## src/rtl/booth_mul_seq.sv

```systemverilog
// Iterative radix-4 Booth multiplier for RV32M MUL/MULH/MULHSU/MULHU, DPC digits per cycle.
// Optional MUL_ZERO_BYPASS_EN: a zero operand skips CALC and returns 0 one cycle after accept.
module booth_mul_seq #(
  parameter int DPC = 1
) (
  input  logic        clk,
  input  logic        rst,
  input  logic        flush,
  input  logic        in_valid,
  output logic        in_ready,
  input  logic [1:0]  op,
  input  logic [31:0] rs1,
  input  logic [31:0] rs2,
  output logic        out_valid,
  input  logic        out_ready,
  output logic [31:0] result,
  output logic        busy
);

  localparam int NDIG = 17;

  typedef enum logic [1:0] {IDLE, CALC, DONE} state_t;

  state_t             state_q, state_d;
  logic        [1:0]  op_q, op_d;
  logic signed [33:0] m_q, m_d;
  logic        [33:0] q_q, q_d;
  logic signed [67:0] acc_q, acc_d;
  logic        [4:0]  dig_q, dig_d;
  logic               out_valid_q, out_valid_d;
  logic        [31:0] result_q, result_d;
  logic               last_calc;

  function automatic logic signed [33:0] ext_m(input logic [1:0] o, input logic [31:0] a);
    return (o == 2'b11) ? {2'b00, a} : {{2{a[31]}}, a};
  endfunction

  function automatic logic [33:0] ext_q(input logic [1:0] o, input logic [31:0] b);
    return o[1] ? {2'b00, b} : {{2{b[31]}}, b};
  endfunction

  function automatic logic signed [67:0] booth_pp(input logic signed [33:0] m, input logic [2:0] b);
    logic signed [67:0] mx;
    mx = {{34{m[33]}}, m};
    case (b)
      3'b001, 3'b010: return mx;
      3'b011:         return mx <<< 1;
      3'b100:         return -(mx <<< 1);
      3'b101, 3'b110: return -mx;
      default:        return '0;
    endcase
  endfunction

  // Adds the partial products of digits dig..dig+DPC-1, skipping any past the last digit.
  function automatic logic signed [67:0] acc_step(input logic signed [67:0] acc,
                                                  input logic signed [33:0] m,
                                                  input logic [33:0] q,
                                                  input logic [4:0] dig);
    logic signed [67:0] sum;
    logic        [34:0] qx;
    logic        [5:0]  pos;
    int                 idx;
    sum = acc;
    qx  = {q, 1'b0};
    for (int j = 0; j < DPC; j++) begin
      idx = int'(dig) + j;
      if (idx < NDIG) begin
        pos = 6'(2 * idx);
        sum = sum + (booth_pp(m, qx[pos +: 3]) <<< pos);
      end
    end
    return sum;
  endfunction

  assign last_calc = (int'(dig_q) + DPC) >= NDIG;

  always_comb begin
    state_d     = state_q;
    op_d        = op_q;
    m_d         = m_q;
    q_d         = q_q;
    acc_d       = acc_q;
    dig_d       = dig_q;
    out_valid_d = out_valid_q;
    result_d    = result_q;
    case (state_q)
      IDLE: begin
        if (in_valid && !flush) begin
          op_d    = op;
          m_d     = ext_m(op, rs1);
          q_d     = ext_q(op, rs2);
          acc_d   = '0;
          dig_d   = '0;
          state_d = CALC;
`ifdef MUL_ZERO_BYPASS_EN
          if (rs1 == 32'd0 || rs2 == 32'd0) state_d = DONE;
`endif
        end
      end
      CALC: begin
        if (flush) begin
          state_d = IDLE;
          dig_d   = '0;
        end else begin
          acc_d = acc_step(acc_q, m_q, q_q, dig_q);
          if (last_calc) begin
            dig_d   = '0;
            state_d = DONE;
          end else begin
            dig_d = dig_q + 5'(DPC);
          end
        end
      end
      DONE: begin
        // A handshake coinciding with flush still counts as delivered.
        if (flush || (out_valid_q && out_ready)) begin
          state_d     = IDLE;
          out_valid_d = 1'b0;
        end else if (!out_valid_q) begin
          out_valid_d = 1'b1;
          result_d    = (op_q == 2'b00) ? acc_q[31:0] : acc_q[63:32];
        end
      end
      default: state_d = IDLE;
    endcase
  end

  always_ff @(posedge clk or posedge rst) begin
    if (rst) begin
      state_q     <= IDLE;
      op_q        <= '0;
      m_q         <= '0;
      q_q         <= '0;
      acc_q       <= '0;
      dig_q       <= '0;
      out_valid_q <= 1'b0;
      result_q    <= '0;
    end else begin
      state_q     <= state_d;
      op_q        <= op_d;
      m_q         <= m_d;
      q_q         <= q_d;
      acc_q       <= acc_d;
      dig_q       <= dig_d;
      out_valid_q <= out_valid_d;
      result_q    <= result_d;
    end
  end

  assign in_ready  = (state_q == IDLE);
  assign busy      = (state_q != IDLE);
  assign out_valid = out_valid_q;
  assign result    = result_q;

endmodule

```

## config.mk

```make
export PLATFORM = asap7
export DESIGN_NAME = booth_mul_seq
export DESIGN_NICKNAME = d
export VERILOG_FILES = /design/src/rtl/booth_mul_seq.sv
export SDC_FILE = /design/constraint.sdc
export NUM_CORES = 1
export LEC_CHECK = 0
export BUFFER_PORTS_ARGS = -buffer_cell BUFx2_ASAP7_75t_R
export CORE_AREA = 1 1 29.9 21.5
export CORNER = BC
export DETAILED_ROUTE_END_ITERATION = 6
export DIE_AREA = 0 0 30.9 22.5
export PLACE_DENSITY_LB_ADDON = 0.3
export SLEW_MARGIN = 20
export SYNTH_ARGS = -nofsm -noshare
export SYNTH_HDL_FRONTEND = slang
export SYNTH_SLANG_ARGS = --single-unit
```

## constraint.sdc

```tcl
# times in ps, capacitances in fF
create_clock -name clk -period 516 [get_ports clk]
set_input_delay 25.8 -clock clk [delete_from_list [all_inputs] [get_ports clk]]
set_output_delay 25.8 -clock clk [all_outputs]
set_load 1 [all_outputs]
```

## asap7_excerpts/config.mk

```make
# Excerpt of asap7/config.mk
# The design's config.mk overrides what is set with ?=.
export DONT_USE_CELLS          = *x1p*_ASAP7* *xp*_ASAP7*
export DONT_USE_CELLS          += SDF* ICG*
export PLACE_DENSITY ?= 0.60
export MIN_ROUTING_LAYER       ?= M2
export MIN_CLK_ROUTING_LAYER   ?= M4
export MAX_ROUTING_LAYER       ?= M7
```

## asap7_excerpts/tech.lef

```lef
# Excerpt of asap7/lef/asap7_tech_1x_201209.lef
LAYER M1
  TYPE ROUTING ;
  DIRECTION VERTICAL ;
  PITCH 0.036 ;
  WIDTH 0.018 ;
END M1
LAYER M2
  TYPE ROUTING ;
  DIRECTION HORIZONTAL ;
  WIDTH 0.018 ;
  PITCH 0.045 0.036 ;
END M2
LAYER M3
  TYPE ROUTING ;
  DIRECTION VERTICAL ;
  PITCH 0.036 ;
  WIDTH 0.018 ;
END M3
LAYER M4
  TYPE ROUTING ;
  DIRECTION HORIZONTAL ;
  PITCH 0.048 ;
  WIDTH 0.024 ;
END M4
LAYER M5
  TYPE ROUTING ;
  DIRECTION VERTICAL ;
  PITCH 0.048 ;
  WIDTH 0.024 ;
END M5
LAYER M6
  TYPE ROUTING ;
  DIRECTION HORIZONTAL ;
  PITCH 0.064 ;
  WIDTH 0.032 ;
END M6
LAYER M7
  TYPE ROUTING ;
  DIRECTION VERTICAL ;
  PITCH 0.064 ;
  WIDTH 0.032 ;
  TYPE ROUTING ;
  DIRECTION VERTICAL ;
END M7
# Excerpt of asap7/lef/asap7sc7p5t_28_R_1x_220121a.lef
SITE asap7sc7p5t
  CLASS CORE ;
  SIZE 0.054 BY 0.270 ;
END asap7sc7p5t
```

## asap7_excerpts/setRC.tcl

```tcl
# Excerpt of asap7/setRC.tcl
# kohm/um and fF/um, for estimates until the routed wires are extracted.
set_layer_rc -layer M2 -resistance 4.62311E-02 -capacitance 1.84542E-01
set_layer_rc -layer M3 -resistance 3.63251E-02 -capacitance 1.53955E-01
set_layer_rc -layer M4 -resistance 2.03083E-02 -capacitance 1.89434E-01
set_layer_rc -layer M5 -resistance 1.93005E-02 -capacitance 1.71593E-01
set_layer_rc -layer M6 -resistance 1.18619E-02 -capacitance 1.76146E-01
set_layer_rc -layer M7 -resistance 1.25311E-02 -capacitance 1.47030E-01
set_wire_rc -signal -resistance 3.23151E-02 -capacitance 1.73323E-01
set_wire_rc -clock -resistance 5.13971E-02 -capacitance 1.44549E-01
```

## asap7_excerpts/cells.lib

```liberty
/* An excerpt, not the whole library; the values are those that the flow read. It holds, for a
   selection of cell families, the type with the most total area after synthesis of the first run.
   It also covers part of the worst setup path after synthesis of the first run. Some of that path's
   arcs have their delay table, with only the index points near the path's slews and loads. Units
   and nominal conditions, the same in each file, are given once. Everything else is left out. */
/* asap7/lib/NLDM/asap7sc7p5t_AO_RVT_FF_nldm_211120.lib.gz */
library (asap7sc7p5t_AO_RVT_FF_nldm_211120) {
  delay_model : table_lookup;
  capacitive_load_unit (1,ff);
  leakage_power_unit : "1pW";
  time_unit : "1ps";
  voltage_unit : "1V";
  nom_temperature : 0;
  nom_voltage : 0.77;
  operating_conditions (PVT_0P77V_0C) {
    process : 1;
    temperature : 0;
    voltage : 0.77;
  }
  lu_table_template (delay_template_7x7_x1) {
    variable_1 : input_net_transition;
    variable_2 : total_output_net_capacitance;
  }
  cell (AOI21x1_ASAP7_75t_R) {
    area : 0.11664;
    pin (Y) {
      direction : output;
      function : "(!A1 * !B) + (!A2 * !B)";
      timing () {
        related_pin : "A2";
        timing_sense : negative_unate;
        timing_type : combinational;
        cell_rise (delay_template_7x7_x1) {
          index_1 ("10, 20");
          index_2 ("1.44, 2.88, 5.76");
          values ( \
            "10.6628, 14.3608, 21.6687", \
            "12.7651, 16.7629, 24.143" \
          );
        }
      }
    }
    pin (A1) {
      direction : input;
      capacitance : 1.23979;
      rise_capacitance : 1.22328;
      fall_capacitance : 1.23979;
    }
    pin (A2) {
      direction : input;
      capacitance : 1.08977;
      rise_capacitance : 1.08884;
      fall_capacitance : 1.08977;
    }
    pin (B) {
      direction : input;
      capacitance : 1.24162;
      rise_capacitance : 1.24162;
      fall_capacitance : 1.23913;
    }
  }
}
/* asap7/lib/NLDM/asap7sc7p5t_INVBUF_RVT_FF_nldm_220122.lib.gz */
library (asap7sc7p5t_INVBUF_RVT_FF_nldm_211120) {
  lu_table_template (delay_template_7x7_x1) {
    variable_1 : input_net_transition;
    variable_2 : total_output_net_capacitance;
  }
  cell (BUFx12f_ASAP7_75t_R) {
    area : 0.26244;
    pin (Y) {
      direction : output;
      function : "A";
      timing () {
        related_pin : "A";
        timing_sense : positive_unate;
        timing_type : combinational;
        cell_fall (delay_template_7x7_x1) {
          index_1 ("5, 10, 20");
          index_2 ("5.76, 11.52, 23.04");
          values ( \
            "12.252, 13.9989, 16.9135", \
            "13.8548, 15.603, 18.5397", \
            "16.8647, 18.6264, 21.5805" \
          );
        }
      }
    }
    pin (A) {
      direction : input;
      capacitance : 2.60175;
      rise_capacitance : 2.60175;
      fall_capacitance : 2.59691;
    }
  }
}
/* asap7/lib/NLDM/asap7sc7p5t_OA_RVT_FF_nldm_211120.lib.gz */
library (asap7sc7p5t_OA_RVT_FF_nldm_211120) {
  lu_table_template (delay_template_7x7_x1) {
    variable_1 : input_net_transition;
    variable_2 : total_output_net_capacitance;
  }
  cell (OA211x2_ASAP7_75t_R) {
    area : 0.11664;
    pin (Y) {
      direction : output;
      function : "(A1 * B * C) + (A2 * B * C)";
      timing () {
        related_pin : "A2";
        timing_sense : positive_unate;
        timing_type : combinational;
        cell_fall (delay_template_7x7_x1) {
          index_1 ("5, 10");
          index_2 ("2.88, 5.76, 11.52");
          values ( \
            "25.0591, 29.6048, 37.3094", \
            "26.3436, 30.8953, 38.6125" \
          );
        }
      }
    }
    pin (A1) {
      direction : input;
      capacitance : 0.541166;
      rise_capacitance : 0.536639;
      fall_capacitance : 0.541166;
    }
    pin (A2) {
      direction : input;
      capacitance : 0.570419;
      rise_capacitance : 0.570067;
      fall_capacitance : 0.570419;
    }
    pin (B) {
      direction : input;
      capacitance : 0.437017;
      rise_capacitance : 0.437017;
      fall_capacitance : 0.430291;
    }
    pin (C) {
      direction : input;
      capacitance : 0.447261;
      rise_capacitance : 0.447261;
      fall_capacitance : 0.439142;
    }
  }
  cell (OA21x2_ASAP7_75t_R) {
    area : 0.10206;
    leakage_power () {
      value : 118.393;
    }
    pin (Y) {
      direction : output;
      function : "(A1 * B) + (A2 * B)";
    }
    pin (A1) {
      direction : input;
      capacitance : 0.618357;
      rise_capacitance : 0.61012;
      fall_capacitance : 0.618357;
    }
    pin (A2) {
      direction : input;
      capacitance : 0.64849;
      rise_capacitance : 0.64849;
      fall_capacitance : 0.648421;
    }
    pin (B) {
      direction : input;
      capacitance : 0.636321;
      rise_capacitance : 0.636321;
      fall_capacitance : 0.629252;
    }
  }
}
/* asap7/lib/NLDM/asap7sc7p5t_SIMPLE_RVT_FF_nldm_211120.lib.gz */
library (asap7sc7p5t_SIMPLE_RVT_FF_nldm_250407) {
  lu_table_template (delay_template_7x7) {
    variable_1 : input_net_transition;
    variable_2 : total_output_net_capacitance;
  }
  cell (AND3x1_ASAP7_75t_R) {
    area : 0.08748;
    pin (Y) {
      direction : output;
      function : "(A * B * C)";
      timing () {
        related_pin : "C";
        timing_sense : positive_unate;
        timing_type : combinational;
        cell_rise (delay_template_7x7) {
          index_1 ("5, 10");
          index_2 ("0.72, 1.44");
          values ( \
            "17.1344, 19.7394", \
            "17.804, 20.4043" \
          );
        }
      }
    }
    pin (A) {
      direction : input;
      capacitance : 0.653322;
      rise_capacitance : 0.652422;
      fall_capacitance : 0.653322;
    }
    pin (B) {
      direction : input;
      capacitance : 0.612447;
      rise_capacitance : 0.612447;
      fall_capacitance : 0.601276;
    }
    pin (C) {
      direction : input;
      capacitance : 0.645417;
      rise_capacitance : 0.645417;
      fall_capacitance : 0.633478;
    }
  }
  cell (OR4x1_ASAP7_75t_R) {
    area : 0.10206;
    pin (Y) {
      direction : output;
      function : "(A) + (B) + (C) + (D)";
      timing () {
        related_pin : "C";
        timing_sense : positive_unate;
        timing_type : combinational;
        cell_fall (delay_template_7x7) {
          index_1 ("20, 40, 80");
          index_2 ("1.44, 2.88");
          values ( \
            "30.5369, 35.2469", \
            "33.6204, 38.3894", \
            "38.3431, 43.2666" \
          );
        }
      }
    }
    pin (A) {
      direction : input;
      capacitance : 0.65693;
      rise_capacitance : 0.65693;
      fall_capacitance : 0.65538;
    }
    pin (B) {
      direction : input;
      capacitance : 0.613645;
      rise_capacitance : 0.602144;
      fall_capacitance : 0.613645;
    }
    pin (C) {
      direction : input;
      capacitance : 0.612334;
      rise_capacitance : 0.599666;
      fall_capacitance : 0.612334;
    }
    pin (D) {
      direction : input;
      capacitance : 0.630443;
      rise_capacitance : 0.61667;
      fall_capacitance : 0.630443;
    }
  }
  cell (XNOR2x2_ASAP7_75t_R) {
    area : 0.16038;
    cell_leakage_power : 154.365;
    leakage_power () {
      value : 154.365;
    }
    pin (Y) {
      direction : output;
      function : "(A * B) + (!A * !B)";
    }
    pin (A) {
      direction : input;
      capacitance : 1.08224;
      rise_capacitance : 1.07583;
      fall_capacitance : 1.08224;
    }
    pin (B) {
      direction : input;
      capacitance : 1.01434;
      rise_capacitance : 1.01434;
      fall_capacitance : 0.918217;
    }
  }
}
/* asap7/lib/NLDM/asap7sc7p5t_SEQ_RVT_FF_nldm_220123.lib */
library (asap7sc7p5t_SEQ_RVT_FF_nldm_220123) {
  cell (DFFASRHQNx1_ASAP7_75t_R) {
    area : 0.37908;
    leakage_power () {
      value : 190.671;
    }
    pin (QN) {
      direction : output;
      function : "IQN";
    }
    pin (CLK) {
      direction : input;
      capacitance : 0.503152;
      rise_capacitance : 0.503152;
      fall_capacitance : 0.502958;
    }
    pin (D) {
      direction : input;
      capacitance : 0.623429;
      rise_capacitance : 0.623429;
      fall_capacitance : 0.620511;
    }
    pin (RESETN) {
      direction : input;
      capacitance : 0.802909;
      rise_capacitance : 0.802909;
      fall_capacitance : 0.800303;
    }
    pin (SETN) {
      direction : input;
      capacitance : 1.16446;
      rise_capacitance : 1.16211;
      fall_capacitance : 1.16446;
    }
    ff (IQN,IQNN) {
      clear : "!SETN";
      clocked_on : "CLK";
      next_state : "!D";
      preset : "!RESETN";
    }
  }
}
```

# ---- Cells and area after synthesis of the first run, for the excerpt's cell types
# lib_cell n area_um2
set synth_cell_usage {}
lappend synth_cell_usage {DFFASRHQNx1 172 65.202}
lappend synth_cell_usage {OA21x2 214 21.841}
lappend synth_cell_usage {XNOR2x2 114 18.283}
lappend synth_cell_usage {AND3x1 180 15.746}
lappend synth_cell_usage {OR4x1 95 9.696}
lappend synth_cell_usage {OA211x2 82 9.564}
lappend synth_cell_usage {AOI21x1 45 5.249}
lappend synth_cell_usage {BUFx12f 1 0.262}
lappend synth_cell_usage {{other types (47)} 1618 173.152}
lappend synth_cell_usage {total 2521 318.996}

# ---- Slew, load and delay along the worst setup path after synthesis of the first run
# No wires, ideal clock.
dict set report synth_path_start {
  path_kind {register -> register}
  launch_clk_at_ps 0.0
}
# lib_cell pins edge_in_out input_slew_ps fanout load_fF arc_delay_ps out_arrival_ps
set synth_arcs {}
lappend synth_arcs {DFFASRHQNx1 CLK->QN rise->fall 0.0 2 1.91 40.9 40.9}
lappend synth_arcs {BUFx6f A->Y fall->fall 21.6 10 10.77 20.8 61.8}
lappend synth_arcs {BUFx12f A->Y fall->fall 12.9 10 7.89 15.4 77.1}
lappend synth_arcs {AND2x2 B->Y fall->fall 7.6 1 0.63 13.5 90.7}
lappend synth_arcs {AO21x1 B->Y fall->fall 5.8 1 0.56 14.7 105.3}
lappend synth_arcs {AO222x2 B2->Y fall->fall 6.9 4 3.73 35.5 140.8}
lappend synth_arcs {OA21x2 A2->Y fall->fall 17.2 5 3.93 24.4 165.2}
lappend synth_arcs {BUFx3 A->Y fall->fall 14.4 10 7.45 20.9 186.1}
lappend synth_arcs {BUFx3 A->Y fall->fall 15.5 10 7.74 21.5 207.5}
lappend synth_arcs {AOI21x1 A2->Y fall->rise 16.0 2 1.64 12.5 220.0}
lappend synth_arcs {XNOR2x2 B->Y rise->fall 16.2 2 1.22 26.6 246.6}
lappend synth_arcs {OA211x2 A2->Y fall->fall 8.3 3 4.58 28.6 275.2}
lappend synth_arcs {NOR3x2 C->Y fall->rise 19.0 6 6.17 18.1 293.3}
lappend synth_arcs {NOR3x1 C->Y rise->fall 27.4 3 2.45 20.5 313.8}
lappend synth_arcs {OR3x1 C->Y fall->fall 24.1 1 0.43 21.8 335.6}
lappend synth_arcs {OA211x2 B->Y fall->fall 7.4 3 3.93 30.9 366.5}
lappend synth_arcs {XNOR2x1 B->Y fall->fall 17.4 8 6.64 29.3 395.8}
lappend synth_arcs {OR4x1 C->Y fall->fall 36.2 4 2.57 36.8 432.6}
lappend synth_arcs {OA21x2 A2->Y fall->fall 19.6 2 2.04 22.2 454.8}
lappend synth_arcs {OA221x2 B2->Y fall->fall 9.7 1 0.55 22.3 477.1}
lappend synth_arcs {OA31x2 B1->Y fall->fall 7.8 3 2.19 21.4 498.5}
lappend synth_arcs {OA21x2 A1->Y fall->fall 11.6 5 5.18 24.2 522.7}
lappend synth_arcs {XOR2x2 B->Y fall->rise 17.2 2 1.72 28.0 550.7}
lappend synth_arcs {AND3x1 C->Y rise->rise 9.9 1 0.63 17.5 568.2}
lappend synth_arcs {AO21x1 B->Y rise->rise 9.2 1 0.62 11.3 579.5}
dict set report synth_path_end {
  t_arrival_ps 579.5
  t_required_ps 501.3
  slack_ps -78.2
}

==> results of run 1 <==
## cells in the mapped netlist, drive strengths merged, types with 16 or more instances
master and n:
NOR3 25, AO22 16, OR2 74, AO211 22, INV 140, OAI21 61
AO21 168, AO221 35, BUF 204, NOR2 32, OA21 214, MAJ 33
AOI211 24, NAND3 29, NAND2 196, AND2 102, XOR2 19, OR3 137
XNOR2 121, AND4 48, OA211 82, DFFASRHQN 172, AND5 19, AOI21 45
OR4 95, AO32 30, AO31 26, OAI22 22, OA31 64, AND3 182
## repair_timing
action	CTS	global route
pin swaps	15	12
hold buffers	258	2
setup buffers	11	1
resized for setup	39	6
hold endpoints to repair	127	2
endpoints found under the setup margin	53	56
gates cloned	5	0
## layout by cell type, fill, tap and decap left out, types with 64 or more instances in the layout
cell and count:
AND3x1 174, BUFx3 539, XNOR2x2 114, OA211x2 82, OR4x1 95, OA21x2 214
BUFx2 367, AO21x1 163, OA31x2 64, TIEHIx1 172, INVx1 135, OR2x2 72
NAND2x1 193, OR3x1 132, AND2x2 99, DFFASRHQNx1 172
## worst reg2reg max path, stage by stage (launching register included)
cell,delay [ps]
DFFASRHQNx1,50
BUFx10,25
BUFx6f,20
OA211x2,25
OR3x1,21
AO32x1,24
OA211x2,35
BUFx6f,23
AO32x1,31
OR4x1,32
BUFx3,18
AND3x4,22
OA21x2,19
OA31x2,18
OR4x1,37
OR4x1,30
OA22x2,19
OA211x2,30
OA211x2,28
BUFx3,17
OR3x1,22
NAND2x1,11
XNOR2x2,28
OAI21x1,9
OA21x2,18
## registers in the layout (all words and copies together) (netlist names)
name,count
op_q,2
dig_q,5
m_q,33
acc_q,64
result,32
state_q,2
out_valid,1
q_q,33
## metrics by stage
stage / instance area, sq um / util (%) / setup TNS, ps
floorplan: 328 / - / -1527
finish: 407 / 69.7 / -4622
detailed placement: 377 / 64.6 / -3576
global route: 407 / 69.7 / -4836
CTS: 406 / 69.6 / -4261
global placement: 377 / 64.6 / -3319
## cell families (layout without fill, tap and decap cells)
logic type | count (synthesis) | count (layout) | share of synthesized area (%)
adders and majority gates | 34 | 34 | 1.42
xor gates and xnor gates | 140 | 140 | 7.07
buffers and inverters | 344 | 1131 | 7.03
other | 1 | 172 | 0.0137
DFF | 172 | 172 | 20.4
and+or+nand+nor | 944 | 944 | 28.2
AOI/OAI and AO/OA | 886 | 886 | 35.9
## worst min path at each step
stage	startpoint	slack [ps]	to	depth (start not counted)
2_1_floorplan	rs2[31]	28	q_q[32]	2
3_3_place_gp	rs1[16]	42	m_q[16]	2
3_5_place_dp	rs2[5]	42	q_q[5]	2
4_1_cts	rs1[6]	0.09	m_q[6]	4
5_1_grt	rs1[5]	4	m_q[5]	5
6_report	rst	3	result[19]	4
## per-layer routing
layer  wire, um  global-route usage [%]  part of all wire [%]  up-vias
M7            0                       0                     0        -
M6           61                   0.467                  0.58        2
M5          213                    2.65                   2.0       42
M4         2160                    9.60                    21      306
M3         4730                    33.4                    45     3373
M2         3300                    41.1                    32    16728
M1            -                       -                     -    11130
## cell type report
type / instances / area, sq um / share of cell area (%)
sequential: 172 / 65.2 / 16.0
tap: 188 / 5.48 / 1.35
timing repair buffer: 960 / 81.8 / 20.1
multi-input combinational: 2004 / 233 / 57.3
clock inverter: 10 / 1.41 / 0.348
clock buffer: 21 / 5.96 / 1.47
inverter: 140 / 6.24 / 1.53
tie: 172 / 7.52 / 1.85
==> flow_summary.ini, run 1 <==
[route]
routed_wl_um = 10500
route.detailed.drc = 0
route.detailed.wl_per_inst_um = 2.85
drt-pass1-iter-count = 5
vias_per_cell = 8.61
drt_iter0_drc = 1092
detail-route-antenna-nets = 0
route.vias.total = 31581

[logic_synthesis]
ys_seq_area_share_pct = 20.4
ys_top_cells_by_area = DFFASRHQNx1 (20%), OA21x2 (6.8%), XNOR2x2 (5.7%), NAND2x1 (5.3%), AND3x1 (4.9%)
postSynthAreaPerCell_sq_um = 0.127
syn_area_sq_um = 319
synthArstFlopShare_pct = 100
yosys.area.top_type = DFFASRHQNx1
synth_seq_cells = 172
syn_inst = 2521
synth_top_area_share_pct = 20.4
synthFlopType = DFFASRHQNx1
ys_types = 55
yosys_warnings = 1

[die]
start_util_pct = 54.6
io_pins = 106
fp.dieH_um = 22.5
rows = 75
dieArea_sq_um = 695
core_sq_um = 584
die_w_um = 30.9

[timing]
slew-limit-headroom_pct = 15.4
worst_slew_pin_slew_ps = 271
fin_crit_sh_pct = 123
rsz0062_at_grt = true
fmax_mhz = 1570
finalHoldViolCount = 0
setup_slack_ps = -121
finalMaxSlewViolations = 0
hold_ws_ps = 3.34
clock_skew_ps = 15.9
fin_crit_ps = 637
final-setup-viol-count = 55

[critical_path]
r2r_end = acc_q[39]
critPathMaxFanout = 16
startpoint = dig_q[1]
cp.depth = 24
cp_slowest_stage_delay_ps = 50
reg2reg_from = dig_q[1]
critPathMostFrequentCell = OA211x2
r2r_setup_slack_ps = -121
cp-end-kind = register
crit_family = compound AO/OA/AOI/OAI gates
startpoint_type = register
critical_path_class = register to register
worstPathArrival_ps = 684
crit_chain = BUFx10 > BUFx6f > OA211x2 > OR3x1 > AO32x1 > OA211x2 > BUFx6f > AO32x1 > OR4x1 > BUFx3 > AND3x4 > OA21x2 > OA31x2 > OR4x1 > OR4x1 > OA22x2 > OA211x2 > OA211x2 > BUFx3 > OR3x1 > NAND2x1 > XNOR2x2 > OAI21x1 > OA21x2
path_buf_inv = 5
setup.worst_path.end = acc_q[39]
required_ps = 563
r2r_cells = 24
slowest_stage = DFFASRHQNx1

[clock_tree]
cts-root-buf = BUFx8
htreeDepth = 4
clock_path_buffers = 2
clock_latency_ps = 74
clk_pin_slew_ps = 13
cts_tree = done
cts_buffers = 17
cts_sinks = 172

[place]
portBuffers = 105
placed_cells = 3359
dp.final_hpwl_um = 7970
pre_cts_ws_ps = -103
gp_congestion = 0.705

[run]
cap_violations = 0

[global_route]
grt_pass1_vias = 27499
grt_usage_pct = 17.7
grt_pass1_wl_um = 15500
grt-ovfl-total = 0
grt_start_max_net_pins = 94

[status]
status = complete, but fails checks
violations = negative setup slack

[finish]
fillers = 2890
final_layout_size_suffix_gt1_share_pct = 52.8
final_nets = 3539
final-instance-count-excl-fill = 3667
diodes = 0
area_growth_pct = 27.5

[worst_hold_path]
hold_path.class = primary input to async pin
Power of run 1 is not shown: default switching activity piles up to over one toggle a cycle in this logic, so the estimate is an artifact.
==> run 2: changes to the inputs <==
--- a/config.mk
+++ b/config.mk
@@ -6,10 +6,10 @@
 export NUM_CORES = 1
 export LEC_CHECK = 0
 export BUFFER_PORTS_ARGS = -buffer_cell BUFx2_ASAP7_75t_R
-export CORE_AREA = 1 1 29.9 21.5
+export CORE_AREA = 1 1 32.6 23.4
 export CORNER = BC
 export DETAILED_ROUTE_END_ITERATION = 6
-export DIE_AREA = 0 0 30.9 22.5
+export DIE_AREA = 0 0 33.6 24.4
 export PLACE_DENSITY_LB_ADDON = 0.3
 export SLEW_MARGIN = 20
 export SYNTH_ARGS = -nofsm -noshare
==> run 2 against run 1 <==
Compared with the run above:
- the flow still finishes with violations (negative setup slack)
- register-to-register slack is essentially flat
- hold slack lost 3.0 ps
- global-route usage fell by 2.8 points
- critical path depth down 2
- sequential share of layout area fell by 0.093 points
- critical endpoint is now acc_q[55]
==> flow_summary.ini, run 2 (synthesis gave the netlist of run 1 again) <==
[timing]
finalMaxSlewViolations = 0
clock_skew_ps = 11.7
final-setup-viol-count = 55
slew-limit-headroom_pct = 25.0
fin_crit_ps = 638
fin_crit_sh_pct = 124
fmax_mhz = 1570
setup_slack_ps = -122
worst_slew_pin_slew_ps = 240
rsz0062_at_grt = true
setup-tns-final_ps = -4636
finalHoldViolCount = 0

[status]
violations = negative setup slack
status = complete, but fails checks

[route]
drt-pass1-iter-count = 5
routed_wl_um = 10500
drt_iter0_drc = 857
route.detailed.drc = 0
route.vias.total = 31337
vias_per_cell = 8.50
detail-route-antenna-nets = 0
route.detailed.wl_per_inst_um = 2.85

[global_route]
grt_busiest_layer = M2
use_m3_pct = 27.7
grt_pass1_wl_um = 15200
grt_start_max_net_pins = 86
grtUsagem2_pct = 35.6
grt-ovfl-total = 0
grt_usage_pct = 14.9
m4_usage_pct = 8.14
grt_pass1_vias = 27115

[finish]
area_growth_pct = 28.3
final_common_cell = BUFx3
top_register = acc_q
reg.largest.list = acc_q x64, m_q x33, q_q x33
fillers = 3458
multi_input_area_sq_um = 233
largest_reg_flops = 64
diodes = 0
final_nets = 3538
regArea_sq_um = 65.2
final_layout_size_suffix_gt1_share_pct = 52.8
layout_common_cells = BUFx3 (544), BUFx2 (354), OA21x2 (214), NAND2x1 (192), AND3x1 (175)

[die]
dieArea_sq_um = 820
fp.dieH_um = 24.4
die_w_um = 33.6
start_util_pct = 45.7
io_pins = 106
rows = 82
core_sq_um = 698

[clock_tree]
clock_latency_ps = 73
cts_sinks = 172
cts_tree = done
cts_buffers = 17
cts-root-buf = BUFx8
clk_pin_slew_ps = 15
htreeDepth = 4
clock_path_buffers = 2

[critical_path]
r2r_end = acc_q[55]
r2r_cells = 22
worstPathArrival_ps = 689
reg2reg_from = dig_q[1]
required_ps = 567
cp-end-kind = register
critPathMaxFanout = 17
startpoint = dig_q[1]
r2r_setup_slack_ps = -122
startpoint_type = register
critical_path_class = register to register

[place]
portBuffers = 105
dp.final_hpwl_um = 8130
gp_congestion = 0.699

[worst_hold_path]
hold_path.class = primary input to async pin

[run]
cap_violations = 0
## run 2: cell count changes in the layout (fill, tap and decap cells not counted), sizes merged
cell	change
AO21	+1
NAND2	+1
CKINVDC	+7
INV	-3
BUF	-6
## run 2: final cells by class
class,count,area share (%)
clock buffers,18,1.35
clock inverters,14,0.841
inverters,140,1.53
multi-input cells,2006,57.0
flip-flops and latches,172,15.9
well taps,206,1.47
tie cells,172,1.84
repair buffers,957,20.0
## run 2: layer usage
metal	vias to the layer above	share of wire, %	routed length (um)
M1	11132	-	-
M5	27	1.6	167
M4	285	19	1990
M2	16958	34	3600
M7	-	0	0
M3	2935	45	4720
M6	0	0.27	28
## run 2: timing repair
action,CTS,global route
gates resized for setup,22,30
setup buffers,2,30
hold endpoints to repair,113,1
endpoints found under the setup margin,56,55
cloned,1,7
pin swaps,7,53
hold buffers,248,1
## run 2: worst max path at each step
stage,end,slack [ps],depth (start not counted)
floorplan,acc_q[55],-71,24
global placement,acc_q[43],-98,24
detailed placement,acc_q[43],-104,24
CTS,acc_q[43],-105,23
global route,acc_q[39],-128,24
finish,acc_q[55],-122,22
## run 2: worst max-delay path, cell delays in order (launching register included)
cell and delay, ps:
DFFASRHQNx1 53, BUFx10 26, AND2x2 17, AO21x1 15, AO22x1 22, OR3x1 25, OA211x2 39, BUFx6f 22
AO32x1 30, OR4x1 35, AO221x1 26, OA31x2 28, AND3x1 17, OR4x1 37, OR4x1 29, OA22x2 19
OA211x2 32, OA211x2 28, OA31x2 22, OA21x2 24, XOR2x2 27, AND3x1 18, AO21x1 12
## run 2: metrics by stage
stage	hold WS, ps	worst slack (ps)	utilization, %	instances	instance area [sq um]
after floorplan	28.4	-71.2	-	2692	328
after global placement	42.2	-97.7	54.0	3367	377
after detailed placement	42.3	-104	54.0	3367	377
after CTS	0.639	-105	58.0	3650	405
after global routing	6.16	-128	58.6	3685	409
final	0.350	-122	58.6	3685	409
Power of run 2 is left out for the same reason.
